File: src/rtl/cpu_datapath_pkg.sv
// Shared definitions for the CPU datapath: ALU operation codes, address widths
// and flag bit positions (flags exist only when DP_FLAGS_EN is defined).
package DatapathDefs;

  typedef enum logic [2:0] {
    ALU_PASS = 3'd0,
    ALU_ADD  = 3'd1,
    ALU_SUB  = 3'd2,
    ALU_AND  = 3'd3,
    ALU_OR   = 3'd4,
    ALU_XOR  = 3'd5,
    ALU_NOT  = 3'd6,
    ALU_INC  = 3'd7
  } alu_op;

  localparam int RF_ADDR_W = 4;
  localparam int DM_ADDR_W = 8;

  localparam int FLAG_N = 2;
  localparam int FLAG_Z = 1;
  localparam int FLAG_C = 0;

endpackage

File: src/rtl/cpu_datapath_regfile.sv
// Register file: one synchronous write port, two combinational read ports,
// every entry cleared by the asynchronous reset.
module dp_regfile
  import DatapathDefs::*;
#(
  parameter int DATA_W = 16,
  parameter int DEPTH  = 16
) (
  input  logic                 Clk,
  input  logic                 ResetN,
  input  logic                 w_en,
  input  logic [RF_ADDR_W-1:0] w_addr,
  input  logic [DATA_W-1:0]    w_data,
  input  logic [RF_ADDR_W-1:0] ra_addr,
  input  logic [RF_ADDR_W-1:0] rb_addr,
  output logic [DATA_W-1:0]    ra_data,
  output logic [DATA_W-1:0]    rb_data
);

  logic [DATA_W-1:0] mem [DEPTH];

  always_ff @(posedge Clk or negedge ResetN) begin
    if (!ResetN) begin
      for (int i = 0; i < DEPTH; i++) mem[i] <= '0;
    end else if (w_en) begin
      mem[w_addr] <= w_data;
    end
  end

  // Reads see the pre-edge contents, so a same-cycle write is visible next cycle.
  assign ra_data = mem[ra_addr];
  assign rb_data = mem[rb_addr];

endmodule

File: src/rtl/cpu_datapath.sv
// CPU datapath: PC, IR, register file, ALU and memory-port steering driven
// purely by control lines. Define DP_FLAGS_EN to add the {N,Z,C} Flags output.
module cpu_datapath
  import DatapathDefs::*;
#(
  parameter int PC_W     = 7,
  parameter int DATA_W   = 16,
  parameter int RF_DEPTH = 16
) (
  input  logic                 Clk,
  input  logic                 ResetN,
  input  logic                 PC_clr,
  input  logic                 PC_up,
  input  logic                 IR_ld,
  input  logic                 D_wr,
  input  logic [DM_ADDR_W-1:0] D_addr,
  input  logic                 RF_s,
  input  logic                 RF_W_en,
  input  logic [RF_ADDR_W-1:0] RF_W_addr,
  input  logic [RF_ADDR_W-1:0] RF_Ra_addr,
  input  logic [RF_ADDR_W-1:0] RF_Rb_addr,
  input  logic [2:0]           Alu_s0,
  output logic [PC_W-1:0]      I_addr,
  input  logic [15:0]          I_data,
  output logic [15:0]          IR,
  output logic [DM_ADDR_W-1:0] DM_addr,
  output logic                 DM_we,
  output logic [DATA_W-1:0]    DM_wdata,
  input  logic [DATA_W-1:0]    DM_rdata,
  output logic [DATA_W-1:0]    ALU_Q
`ifdef DP_FLAGS_EN
  ,
  output logic [2:0]           Flags
`endif
);

  logic [PC_W-1:0]   pc_q;
  logic [15:0]       ir_q;
  logic [DATA_W-1:0] rf_a;
  logic [DATA_W-1:0] rf_b;
  logic [DATA_W-1:0] rf_wdata;
  logic [DATA_W-1:0] alu_q;
  alu_op             op;

  always_ff @(posedge Clk or negedge ResetN) begin
    if (!ResetN) begin
      pc_q <= '0;
      ir_q <= '0;
    end else begin
      if (PC_clr)     pc_q <= '0;
      else if (PC_up) pc_q <= pc_q + PC_W'(1);
      if (IR_ld)      ir_q <= I_data;
    end
  end

  // Load data arrives straight from the RAM's registered output; no local buffering.
  assign rf_wdata = RF_s ? DM_rdata : alu_q;

  dp_regfile #(
    .DATA_W (DATA_W),
    .DEPTH  (RF_DEPTH)
  ) u_regfile (
    .Clk     (Clk),
    .ResetN  (ResetN),
    .w_en    (RF_W_en),
    .w_addr  (RF_W_addr),
    .w_data  (rf_wdata),
    .ra_addr (RF_Ra_addr),
    .rb_addr (RF_Rb_addr),
    .ra_data (rf_a),
    .rb_data (rf_b)
  );

  assign op = alu_op'(Alu_s0);

  always_comb begin
    alu_q = rf_a;
    case (op)
      ALU_PASS: alu_q = rf_a;
      ALU_ADD:  alu_q = rf_a + rf_b;
      ALU_SUB:  alu_q = rf_a - rf_b;
      ALU_AND:  alu_q = rf_a & rf_b;
      ALU_OR:   alu_q = rf_a | rf_b;
      ALU_XOR:  alu_q = rf_a ^ rf_b;
      ALU_NOT:  alu_q = ~rf_a;
      ALU_INC:  alu_q = rf_a + DATA_W'(1);
      default:  alu_q = rf_a;
    endcase
  end

`ifdef DP_FLAGS_EN
  logic       alu_c;
  logic [2:0] flags_q;

  // Carry/borrow derived from operands and the truncated result.
  always_comb begin
    alu_c = 1'b0;
    case (op)
      ALU_ADD: alu_c = (alu_q < rf_a);
      ALU_SUB: alu_c = (rf_a < rf_b);
      ALU_INC: alu_c = (rf_a == {DATA_W{1'b1}});
      default: alu_c = 1'b0;
    endcase
  end

  always_ff @(posedge Clk or negedge ResetN) begin
    if (!ResetN) begin
      flags_q <= '0;
    end else if (RF_W_en && !RF_s) begin
      flags_q[FLAG_N] <= alu_q[DATA_W-1];
      flags_q[FLAG_Z] <= (alu_q == '0);
      flags_q[FLAG_C] <= alu_c;
    end
  end

  assign Flags = flags_q;
`endif

  assign I_addr   = pc_q;
  assign IR       = ir_q;
  assign DM_addr  = D_addr;
  assign DM_we    = D_wr;
  assign DM_wdata = rf_a;
  assign ALU_Q    = alu_q;

endmodule
File: config.mk
export PLATFORM = ihp-sg13g2
export DESIGN_NAME = cpu_datapath
export DESIGN_NICKNAME = d
export VERILOG_FILES = /design/src/rtl/cpu_datapath_pkg.sv /design/src/rtl/cpu_datapath_regfile.sv /design/src/rtl/cpu_datapath.sv
export SDC_FILE = /design/constraint.sdc
export NUM_CORES = 1
export LEC_CHECK = 0
export BUFFER_PORTS_ARGS = -buffer_cell sg13g2_buf_2
export CELL_PAD_IN_SITES_DETAIL_PLACEMENT = 1
export CELL_PAD_IN_SITES_GLOBAL_PLACEMENT = 1
export CORE_MARGIN = 25
export CORE_UTILIZATION = 40
export DETAILED_ROUTE_END_ITERATION = 12
export PLACE_DENSITY_LB_ADDON = 0.1
export SETUP_SLACK_MARGIN = 0.4
export SLEW_MARGIN = 40
export SYNTH_ARGS = -nofsm -noshare
export SYNTH_HDL_FRONTEND = slang
export SYNTH_HIERARCHICAL = 1
export SYNTH_SLANG_ARGS = --single-unit
File: constraint.sdc
create_clock -name Clk -period 4.23 [get_ports Clk]
set_input_delay 0.846 -clock Clk [delete_from_list [all_inputs] [get_ports Clk]]
set_output_delay 0.846 -clock Clk [all_outputs]
set_load 0.05 [all_outputs]
# Word-level counts from Yosys, hierarchy flattened
# Index checks and enable logic that the tools add are counted.
word_totals:
  reg_bits: 279
classes:
  addsub: 4
  order_cmp: 4
  eq_ne: 7
  muxes: 13
  bitwise: 7
  n_reduce_logical: 3
op_table:
  columns: ["cell", "count"]
  rows:
  - ["$bwmux W256", 1]
  - ["$bmux W16 S4", 2]
  - ["$pmux W16 S8", 1]
  - ["$mux W16", 6]
  - ["$demux W16 S4", 1]
  - ["$add A16 B1 Y16 const B", 1]
  - ["$add A16 B16 Y16", 1]
  - ["$and A16 B16 Y16", 1]
  - ["$not A16 Y16", 1]
  - ["$or A16 B16 Y16", 1]
  - ["$sub A16 B16 Y16", 1]
  - ["$xor A16 B16 Y16", 1]
  - ["$ge A5 B5 Y1 const B", 3]
  - ["$not A4 Y5", 3]
  - ["$mux W7", 2]
  - ["$eq A3 B3 Y1 const B", 4]
  - ["$add A7 B1 Y7 const B", 1]
  - ["$eq A3 B2 Y1 const B", 2]
  - ["$lt A5 B1 Y1 const B", 1]
  - ["$eq A3 B1 Y1 const B", 1]
  - ["$logic_not A3 Y1", 1]
  - ["$reduce_bool A2 Y1", 1]
  - ["$logic_and A1 B1 Y1", 1]

# Longest topological paths before layout
# Gate-level depths: netlist of the first run.
logic_depth:
  word_depth: 8
  depth_mapped: 24
  depth_no_buf: 17

# Hierarchy
# Netlist of the first run, hierarchy kept.
by_module_without_submodules:
  columns: ["mod", "n_inst", "cells_per_inst", "area_per_inst_um2", "seq_area_each_um2"]
  rows:
  - ["dp_regfile", 1, 876, 24738.7, 12541.1]
  - ["cpu_datapath", 1, 548, 6451.3, 1126.7]

# Least setup slack after synthesis of the first run
# OpenSTA, ideal clock, no wires.
synth_path:
  kind: "in2out"
  startpoint: "in RF_Ra_addr[2]"
  endpoint: "out ALU_Q[14]"
  t_arrival_ns: 3.915
  required_time_ns: 3.384
  slack_ns: -0.531
  stages: 19
  path_cell_list: "buf_4 > buf_4 > mux4_1 > a22oi_1 > nand2_1 > buf_1 > nor2b_1 > and4_1 > a221oi_1 > nand3_1 > a21o_1 > buf_2 > a221oi_1 > nor4_1 > or4_1 > a221oi_1 > nor4_1 > xnor2_1 > o21ai_1"
synth_between:
  elab_chain_cells: 6
synth_lines:
  columns: ["element", "line_no", "source"]
  rows:
  - ["start: declaration", "cpu_datapath.sv:20", "input logic [RF_ADDR_W-1:0] RF_Ra_addr,"]
  - ["$not A4 Y5 (not written as such) *", "cpu_datapath_regfile.sv:31", "assign ra_data = mem[ra_addr];"]
  - ["$bmux W16 S4 *", "cpu_datapath_regfile.sv:31", null]
  - ["$mux W16 (not written as such) * (2 in series)", "cpu_datapath_regfile.sv:31", null]
  - ["via DM_wdata[2]", "cpu_datapath.sv:28", "output logic [DATA_W-1:0] DM_wdata,"]
  - ["$add A16 B1 Y16, or another cell as far along", "cpu_datapath.sv:86", "ALU_INC: alu_q = rf_a + DATA_W'(1);"]
  - ["$pmux W16 S8 *", "cpu_datapath.sv:78", "case (op)"]
  - ["end: declaration", "cpu_datapath.sv:30", "output logic [DATA_W-1:0] ALU_Q"]
# The timed path passes the listed nets; every way through them passes the cells marked *. The select of a mux whose other input is x is not followed.

# Worst setup path in the final report of the first run
layout_path:
  startpoint: "in RF_Rb_addr[2]"
  endpoint: "reg u_regfile/mem[46] (netlist bit)"
layout_between:
  elab_chain_cells: 8
layout_lines:
  columns: ["element", "line_no", "source"]
  rows:
  - ["start: declaration", "cpu_datapath.sv:21", "input logic [RF_ADDR_W-1:0] RF_Rb_addr,"]
  - ["$not A4 Y5 (not written as such) *", "cpu_datapath_regfile.sv:32", "assign rb_data = mem[rb_addr];"]
  - ["$bmux W16 S4 *", "cpu_datapath_regfile.sv:32", null]
  - ["$mux W16 (not written as such) * (2 in series)", "cpu_datapath_regfile.sv:32", null]
  - ["via rf_b[0]", "cpu_datapath.sv:40", "logic [DATA_W-1:0] rf_b;"]
  - ["$sub A16 B16 Y16 or $add A16 B16 Y16 (tied branches)", "cpu_datapath.sv:81, cpu_datapath.sv:80", null]
  - ["$pmux W16 S8 *", "cpu_datapath.sv:78", null]
  - ["$mux W16 *", "cpu_datapath.sv:57", "assign rf_wdata = RF_s ? DM_rdata : alu_q;"]
  - ["via rf_wdata[14]", "cpu_datapath.sv:41", "logic [DATA_W-1:0] rf_wdata;"]
  - ["$bwmux W256 *", "cpu_datapath_regfile.sv:26", "mem[w_addr] <= w_data;"]
  - ["end signal: indexed assignment", "cpu_datapath_regfile.sv:26", null]
  - ["end: declaration", "cpu_datapath_regfile.sv:20", "logic [DATA_W-1:0] mem [DEPTH];"]
# Marked as above.
# A chain may end at the register's enable or synchronous reset.

==> metrics.txt, run 1 <==
Seq pwr share=0.464; Synth Warn #=4; Nets=1968; share of layout cells above drive strength 1=0.210; startpoint types=input port; DR vias=13242; Post-DP Area=34000 µm²; clock tree sinks=279; largest net degree at the start of global routing=9; WP data arrival=4780 ps; most frequent cells in the layout=buf_1 (361), dfrbpq_1 (279), mux2_1 (239); Worst path slowest cell=or4_1; internal power=8410 µW; register area share after synthesis=0.438; Die Wd=329 µm; Critical Path RT=approximately 4400 ps; Max IR drop VDD=0.00338 V; Die Height=329 µm; post-route design area=37700 µm²; CTS tree=built; # port buffers=108; clk_skew=5.53 ps; hold_ws=315 ps; hold path cells=1; max_cap viols=0; Final HPWL DP=roughly 60000 µm; Hold/Removal Path Class=reg -> reg; pwr dens=302 nW/µm²; Syn Nets=1487; synth unique cells=35; Clock Tree Buf Depth=3; starting density of the core=0.406; Hold Vio Cnt, Final=0; Final Max Slew Viols=0; Reg clk slew, reported paths=about 20 ps; Syn Inst Count=1424; Post-Route Utilization=0.490; leakage power=2.59 µW; unrepaired setup endpoints after global routing=yes; DR iter-0 viols=between 600 and 700; placed cells=1768; kind of end point of the critical path=register; reg2reg path depth=35; vias per cell=6.94; Worst R2R Start=u_regfile/mem[96]$_DFFE_PN0P_; Die ar.=108000 µm²; FMAX=0.216 GHz; sw frac=0.260; Crit. Startpoint=RF_Rb_addr[2]; commonest non-fill, non-tap cell in the layout=buf_1; status=complete, but fails checks; CTS Buf Count=44; combinational power share=0.315; slew margin rel.=0.587; DRC=0; #FFs+latches synth=279; n_diodes=0; hold_sp=IR[5]$_DFFE_PN0P_; Mapped Area=31200 µm²; max-fanout violation count=0; syn avg cell area=approximately 22 µm²; Core ar.=76800 µm²; vias in the first global route=14361; measured slew at the worst slew-check pin=slightly above 1000 ps; Post-Layout Cell Count=1909; global-route usage over all layers=0.0951; Post-DRT Antenna Nets=0; Worst-Skew Late Latency=270 ps; H-tree Lvls=3; grt ovf=0; drt pass-1 iters=4; GPL Wtd Cong=0.502; Final period util=1.10; CTS root buffer=buf_16; Net Sw Power=2960 µW; Tmin final=4640 ps; crit path kind=in -> reg; violated checks=negative setup slack; Critical Path Max Stage Delay=240 ps; n_taps=0; routed len/inst=41.8 µm; io pins=around 130; initial antenna violation count=0; global-route wire length before repair=~120000 µm; P&R area growth vs syn=20.8%; largest fanout on the critical path=8; worst setup margin=-405 ps; Total Routed Length=about 80000 µm; clock power share=0.222; Final setup viols=24; most frequent CP cell=buf_1; Rows=73
## through the flow
step           setup WS [ps]  power [µW]  TNS, ps
3_5_place_dp            -508        8500    -9560
3_3_place_gp            -477        8440    -6640
2_1_floorplan           -239        7470     -870
4_1_cts                 -317       11300    -4650
5_1_grt                 -658       11900   -15670
6_report                -405       11400    -7890
## layout make-up
class | count | area [µm²]
sequential | 279 | 13700
timing repair buffer | 612 | 5980
fill | 4746 | 39200
multi-input combinational | 944 | 15700
inverter | 24 | 131
clock inverter | 1 | 5.44
clock buffer | 49 | 2220
## power groups by stage
stage / Combinational [µW] / Sequential, µW / Clock (µW)
detailed placement: 3200 / 5300 / 0
finish: 3580 / 5280 / 2520
floorplan: 2320 / 5150 / 0
CTS: 3460 / 5270 / 2530
global placement: 3160 / 5280 / 0
global route: 3870 / 5360 / 2630
## Yosys cell counts (all sizes together)
master	instances	area share
nand2	76	0.018
or2	8	0.0023
nand3	41	0.012
and4	2	0.00093
buf	177	0.062
mux4	128	0.16
a221oi	16	0.0074
dfrbpq	279	0.44
nor2	67	0.016
nand4	13	0.0045
or4	4	0.0019
a22oi	82	0.029
a21o	3	0.0012
xnor2	28	0.013
a21oi	30	0.0089
and3	3	0.0012
o21ai	56	0.016
nor4	12	0.0045
nor3	24	0.0079
and2	7	0.0020
nand2b	10	0.0029
nor2b	12	0.0037
nand3b	3	0.0012
xor2	19	0.0088
mux2	295	0.17
or3	5	0.0020
inv	24	0.0042
## cells by family (layout without fill, tap and decap cells)
logic type / Yosys count / after routing / synth area share
flip-flops: 279 / 279 / 0.438
AND/OR/NAND/NOR: 287 / 287 / 0.0805
buffers and inverters: 201 / 686 / 0.0663
AO/OA/AOI/OAI: 187 / 187 / 0.0624
XOR/XNOR: 47 / 47 / 0.0219
multiplexers: 423 / 423 / 0.331
## layer usage
layer	wire, µm	GRT usage	share of wire
Metal2	42300	0.233	0.53
Metal5	0	0	0
Metal4	1300	0.000552	0.016
Metal3	36100	0.155	0.45
## worst max-delay path, delay by kind of cell
family	cells	cell delay (ps)
AND/OR/NAND/NOR	8	1130
AO/OA/AOI/OAI	4	370
buffers and inverters	20	1570
multiplexers	3	490
XOR/XNOR	2	330
## path summary, 6_finish.rpt
check	end	slack [ps]
setup reg to reg	u_regfile/mem[46]$_DFFE_PN0P_	150
hold / removal	IR[5]$_DFFE_PN0P_	310
hold reg to reg	IR[5]$_DFFE_PN0P_	310
setup / recovery	u_regfile/mem[46]$_DFFE_PN0P_	-410
min in group asynchronous	I_addr[6]$_DFFE_PN0P_	820
max in group asynchronous	u_regfile/mem[245]$_DFFE_PN0P_	2270
## registers in the layout, summed over array words and instances, names as in the netlist
name           cells
IR                16
I_addr             7
u_regfile/mem    256
## what timing repair did
action / 4_1_cts / 5_1_grt
setup buffers: 62 / 29
cloned: 0 / 0
endpoints found under the setup margin: 92 / 166
pin swaps: 43 / 38
resized for setup: 79 / 43
hold buffers: 0 / 0
No activity file was read; power rests on OpenSTA's default activity.
==> run 2, diff against run 1 <==
- ABC_AREA: not set -> 1
==> run 2 against run 1 <==
  * The flow still finishes with violations (negative setup slack)
  * Sequential share of layout area fell by 2.1 points
  * Die area increased by 11%
  * Global-route usage rose by 1.2 points
  * Clock power increased by 2%
  * Area after synthesis increased by 13%
  * Critical endpoint is now ALU_Q[14]
  * Largest cell class unchanged
==> metrics.txt, run 2 <==
status=complete, but fails checks; violated checks=negative setup slack; global-route usage over all layers=0.107 (+0.0122); Worst R2R Start=u_regfile/mem[240]$_DFFE_PN0P_; #FFs+latches synth=279 (unchanged); Clock Tree Buf Depth=3 (unchanged); clk_skew=8.70 ps (+3.17 ps); CTS root buffer=buf_16; share of layout cells above drive strength 1=0.121 (-0.0881); routed len/inst=32.2 µm (-23%); CTS Buf Count=44 (unchanged); setup TNS=-1190 ps (+6700 ps); global-route wire length before repair=150000 µm (+29%); Reg clk slew, reported paths=20 ps (about the same); commonest non-fill, non-tap cell in the layout=nand2_1; Final HPWL DP=80000 µm (+33%); Final period util=1.03 (-0.0672); Hold Vio Cnt, Final=0 (unchanged); initial antenna violation count=1 (+1); max-fanout violation count=0 (unchanged); FILL cells=6443 (+36%); FF-to-FF End=u_regfile/mem[180]$_DFFE_PN0P_; Mapped Area=35300 µm² (+13%); Post-Route Utilization=0.458 (-0.0319); vias per cell=6.11 (-12%); startpoint types=input port; most frequent CP cell=nand2_2; Largest Register=u_regfile/mem; n_taps=0 (unchanged); Synth Warn #=4 (unchanged); Critical Path RT=3380 ps (-1000 ps); placed cells=3020 (+71%); Synth Flop Type=dfrbpq_1; top cell type's share of synthesized area=0.387 (-0.0508); largest fanout on the critical path=8 (unchanged); Die Wd=347 µm (+5.4%); # port buffers=108 (unchanged); top cells by count, synth=nand2_1 (819), nand3_1 (416), o21ai_1 (303); Final Max Slew Viols=0 (unchanged); routed length on Metal4=2310 µm (+77%); n_diodes=0 (unchanged); Post-Layout Cell Count=3154 (+65%); Syn Inst Count=2657 (+87%); io pins=127 (unchanged); Core ar.=87300 µm² (+14%); count leader, synth=nand2_1; kind of end point of the critical path=output pin; unrepaired setup endpoints after global routing=yes; max_cap viols=0 (unchanged); Die Height=347 µm (+5.4%); hold_sp=u_regfile/mem[219]$_DFFE_PN0P_; synth unique cells=32 (-8.6%); Nets=3213 (+63%); largest net degree at the start of global routing=9 (unchanged); Tmin final=4350 ps (-284 ps); clock tree sinks=279 (unchanged); Final setup viols=22 (-8.3%); slew margin rel.=0.783 (+0.196); Rows=78 (+6.8%); max FFs per register=256 (unchanged); most frequent cells in the layout=nand2_1 (788), buf_1 (446), nand3_1 (416); leakage power=2.87 µW (+11%); CTS tree=built; sequential cell area=13700 µm² (unchanged); WL Metal3=50400 µm (+40%); DR iter-0 viols=954 (+39%); Hold/Removal Path Class=reg -> reg; worst setup margin=-121 ps (+284 ps); Max IR drop VDD=0.00506 V (+50%); DRC=0 (unchanged); syn avg cell area=13.3 µm² (-39%); starting density of the core=0.404 (-0.00204); Hold Crit Endpoint=u_regfile/mem[219]$_DFFE_PN0P_; drt pass-1 iters=5 (+1); Post-DRT Antenna Nets=0 (unchanged); Worst path slowest cell=nand3b_1; Critical Path Max Stage Delay=150 ps (-90 ps); P&R area growth vs syn=13.5%; reg2reg path depth=45 (+29%); Yosys top cell by area=dfrbpq_1; GPL Wtd Cong=0.514 (+2.5%); grt ovf=0 (unchanged); WP data arrival=3510 ps (-1270 ps); DR vias=19265 (+45%); Syn Nets=2720 (+83%); hold path cells=2 (+1); Hold Buf Count CTS=0 (unchanged); H-tree Lvls=3 (unchanged); measured slew at the worst slew-check pin=545 ps (-491 ps); FMAX=0.230 GHz (+6.5%); register area share after synthesis=0.387 (-0.0508); area of the multi-input gates=16300 µm² (+4.2%); Metal2 WL=48800 µm (+16%); Die ar.=120000 µm² (+11%); Post-Place Setup Slack=-311 ps (+197 ps); Worst-Skew Late Latency=280 ps (about the same); vias in the first global route=20137 (+40%); top cells by area, synth=dfrbpq_1 (39%), nand2_1 (17%), nand3_1 (11%); flop2flop setup slack=460 ps (+310 ps); pwr dens=235 nW/µm² (-22%); crit path kind=in -> out; Total Routed Length=102000 µm (+27%)
run 2: what timing repair did:
| item | in CTS | in global routing |
|---|---|---|
| setup endpoints to repair | 60 | 130 |
| setup buffers | 42 | 42 |
| pin swaps | 19 | 32 |
| hold endpoints to repair | 0 | 0 |
| resized for setup | 73 | 79 |
run 2: worst max path at each step:
stage	start	endpoint	slack [ps]	cells past startpoint
2_1_floorplan	RF_Rb_addr[2]	ALU_Q[15]	190	33
3_3_place_gp	RF_Rb_addr[2]	ALU_Q[14]	-210	34
3_5_place_dp	RF_Rb_addr[2]	ALU_Q[14]	-310	34
4_1_cts	RF_Rb_addr[2]	ALU_Q[15]	-50	36
5_1_grt	RF_Rb_addr[2]	ALU_Q[14]	-380	36
6_report	RF_Rb_addr[2]	ALU_Q[14]	-120	37
run 2: area by class of cell:
class / instances / area share
clock inverter: 1 / 0.000136
multi-input combinational: 1912 / 0.408
sequential: 279 / 0.341
inverter: 248 / 0.0366
clock buffer: 49 / 0.0555
timing repair buffer: 665 / 0.159
run 2: stage by stage:
stage | power (µW) | hold slack (ps) | area, µm²
finish | 9390 | 289 | 40000
global route | 9790 | 302 | 40000
CTS | 9280 | 290 | 39200
detailed placement | 6630 | 281 | 36300
global placement | 6570 | 276 | 36300
floorplan | 5950 | 266 | 35400
run 2: kinds of logic after synthesis:
logic type,Yosys count,synth area share
compound gates,383,0.0999
xor+xnor,5,0.00206
buf+inv,466,0.156
flops,279,0.387
mux,30,0.0154
simple gates,1494,0.339
run 2: worst max-delay path, delay by kind of cell:
| kind | cells | cell delay, ps |
|---|---|---|
| buffers and inverters | 10 | 640 |
| AO/OA/AOI/OAI | 2 | 110 |
| AND/OR/NAND/NOR | 25 | 1910 |
run 2: routing by layer:
layer   part of all wire  up-vias  global-route usage
Metal2              0.48     9144               0.237
Metal3              0.50      363               0.194
Metal1                 -     9743                   -
Metal4             0.023       15             0.00205
Metal5           0.00045        -                   0
run 2: power by group:
group | total, µW | internal, µW | switching (µW)
registers | 4670 | 4390 | 282
logic | 2160 | 864 | 1290
clock network | 2560 | 1690 | 875
total | 9390 | 6940 | 2450
==> run 3, diff against run 2 <==
- SYNTH_HIERARCHICAL: 1 -> not set
==> run 3 against run 2 <==
  * The run still ends with negative setup slack unresolved
  * Final cell count fell by 2.1%
  * Design area is 2.9% higher
  * Register-to-register slack lost 230 ps
  * Fmax fell by 5.7%
  * Sequential share of layout area decreased by 0.97 points
  * Largest power group unchanged
  * Area after synthesis decreased by 6.8%
  * First-iteration DRC count increased by 21%
  * Routed wire length fell by 0.52%
  * Hold slack better by 7.3 ps
  * Sequential power hardly changed
  * Clock skew about the same
  * Clock-buffer cell count is the same
==> metrics.txt, run 3 <==
Largest Register=u_regfile.mem; Clock Tree Buf Depth=3 (unchanged); initial antenna violation count=0 (-1); DR vias=19676 (+2.1%); #FFs+latches synth=279 (unchanged); count leader, synth=a21oi_1; syn avg cell area=13.1 µm² (-1.1%); io pins=127 (unchanged); drt pass-1 iters=5 (unchanged); WP data arrival=3770 ps (+260 ps); top cells by count, synth=a21oi_1 (429), nand2_1 (384), nor2_1 (286); WL Metal3=47000 µm (-6.8%); FMAX=0.217 GHz (-5.7%); grt ovf=0 (unchanged); commonest non-fill, non-tap cell in the layout=buf_1; leakage power=2.46 µW (-15%); most frequent cells in the layout=buf_1 (478), a21oi_1 (347), nand2_1 (347); Metal4 Use GR=0.00305 (+0.000996); status=complete, but fails checks; flop2flop setup slack=230 ps (-230 ps); DR iter-0 viols=1152 (+21%); Final HPWL DP=76600 µm (-4.2%); P&R area growth vs syn=25.3%; Core ar.=81100 µm² (-7.1%); Synth Warn #=1 (-3); GRT Metal3 Usage=0.191 (-0.00261); vias per cell=6.37 (+4.3%); Reg clk slew, reported paths=30 ps (about the same); FF-to-FF End=u_regfile.mem[45]$_DFFE_PN0P_; Hold Crit Endpoint=u_regfile.mem[143]$_DFFE_PN0P_; max-fanout violation count=0 (unchanged); vias in the first global route=19883 (-1.3%); Synth Flop Type=dfrbpq_1; Total Routed Length=101000 µm (-0.52%); global-route wire length before repair=148000 µm (-1.7%); GR Layer Usage Metal2=0.264 (+0.0274); Worst path slowest cell=a221oi_1; max FFs per register=256 (unchanged); reg2reg path depth=41 (-8.9%); Die Wd=337 µm (-3.0%); max_cap viols=0 (unchanged); slew margin rel.=0.719 (-0.0632); Hold Buf Count CTS=0 (unchanged); measured slew at the worst slew-check pin=704 ps (+158 ps); CTS root buffer=buf_16; kind of end point of the critical path=output pin; top cell type's share of synthesized area=0.416 (+0.0283); Power, Total=9550 µW (+1.7%); n_diodes=0 (unchanged); Metal2 WL=50700 µm (+3.7%); synth unique cells=35 (+9.4%); routed len/inst=32.7 µm (+1.6%); clock tree sinks=279 (unchanged); Syn Nets=2567 (-5.6%); register area share after synthesis=0.416 (+0.0283); Crit. Startpoint=RF_Rb_addr[2]; crit path kind=in -> out; # port buffers=108 (unchanged); share of layout cells above drive strength 1=0.162 (+0.0408); Nets=3148 (-2.0%); global-route usage over all layers=0.113 (+0.00557); Critical Path Max Stage Delay=160 ps (about the same); Post-DRT Antenna Nets=0 (unchanged); worst setup margin=-383 ps (-262 ps); layer with the highest usage=Metal2; top cells by area, synth=dfrbpq_1 (42%), a21oi_1 (12%), nand2_1 (8.5%); H-tree Lvls=3 (unchanged); routed length on Metal4=3360 µm (+45%); Max IR drop VDD=0.00784 V (+55%); FILL cells=5823 (-9.6%); area of the multi-input gates=16200 µm² (-1.0%); Die ar.=113000 µm² (-5.8%); setup TNS=-12750 ps (-11570 ps); Die Height=337 µm (-3.0%); Final Max Slew Viols=0 (unchanged); hold path cells=2 (unchanged); largest fanout on the critical path=4 (-4); CTS Buf Count=44 (unchanged); largest net degree at the start of global routing=9 (unchanged); Final setup viols=58 (+160%); Rows=75 (-3.8%); clk_skew=8.98 ps (+0.285 ps); starting density of the core=0.405 (+0.00139); Mapped Area=32900 µm² (-6.8%); DRC=0 (unchanged); unrepaired setup endpoints after global routing=yes; Worst R2R Start=u_regfile.mem[97]$_DFFE_PN0P_; CTS tree=built; n_taps=0 (unchanged); pwr dens=232 nW/µm² (-1.2%); Final period util=1.09 (+0.0619); hold_sp=u_regfile.mem[143]$_DFFE_PN0P_; Tmin final=4610 ps (+262 ps); Hold Vio Cnt, Final=0 (unchanged); startpoint types=input port; sequential cell area=13700 µm² (unchanged); Hold/Removal Path Class=reg -> reg; violated checks=negative setup slack; Yosys top cell by area=dfrbpq_1; most frequent CP cell=buf_1; Syn Inst Count=2504 (-5.8%); Post-Route Utilization=0.508 (+0.0496); GPL Wtd Cong=0.518 (+0.66%); Critical Path RT=3380 ps (about the same); Worst-Skew Late Latency=280 ps (about the same); hold_ws=297 ps (+7.26 ps)
-- run 3: how the worst max path moves through the flow --
stage,end,depth (start not counted)
after floorplan,ALU_Q[13],23
after global placement,ALU_Q[15],31
after detailed placement,ALU_Q[15],30
after CTS,ALU_Q[15],30
after global routing,ALU_Q[8],37
final,ALU_Q[1],39
-- run 3: where the power goes --
part	total (µW)	internal, µW	switching [µW]
Sequential	4650	4340	306
Clock	2560	1690	872
Combinational	2340	1010	1330
-- run 3: stage by stage --
stage | worst slack (ps) | instances | cell area [µm²]
6_report | -383 | 3089 | 41200
5_1_grt | -618 | 3089 | 41200
4_1_cts | -44.3 | 3027 | 39200
3_5_place_dp | -219 | 2884 | 35600
3_3_place_gp | -127 | 2884 | 35600
2_1_floorplan | 283 | 2504 | 33000
-- run 3: what timing repair did --
action | CTS | global route
pin swaps | 39 | 48
setup buffers | 93 | 62
resized for setup | 89 | 227
setup endpoints to repair | 19 | 149
-- run 3: cell families after synthesis --
| group | count (synthesis) | synth area share |
|---|---|---|
| flops | 279 | 0.416 |
| mux | 16 | 0.00883 |
| simple gates | 1100 | 0.271 |
| xor+xnor | 6 | 0.00265 |
| buf+inv | 419 | 0.111 |
| compound gates | 684 | 0.191 |
-- run 3: critical path, delay by kind of cell --
kind                   cells  cell delay, ps
AO/OA/AOI/OAI              4             370
AND/OR/NAND/NOR            5             380
buffers and inverters     30            2120
-- run 3: metal layers --
layer   vias up  share of wire
Metal4       12          0.033
Metal2     9484           0.50
Metal1     9648              -
Metal5        -        0.00051
Metal3      532           0.46
-- run 3: final cells by class --
type,count,share of cell area
clock buffers,49,0.0539
clock inverters,1,0.000132
inverters,196,0.0268
multi-input cells,1806,0.392
flip-flops and latches,279,0.332
repair buffers,758,0.195
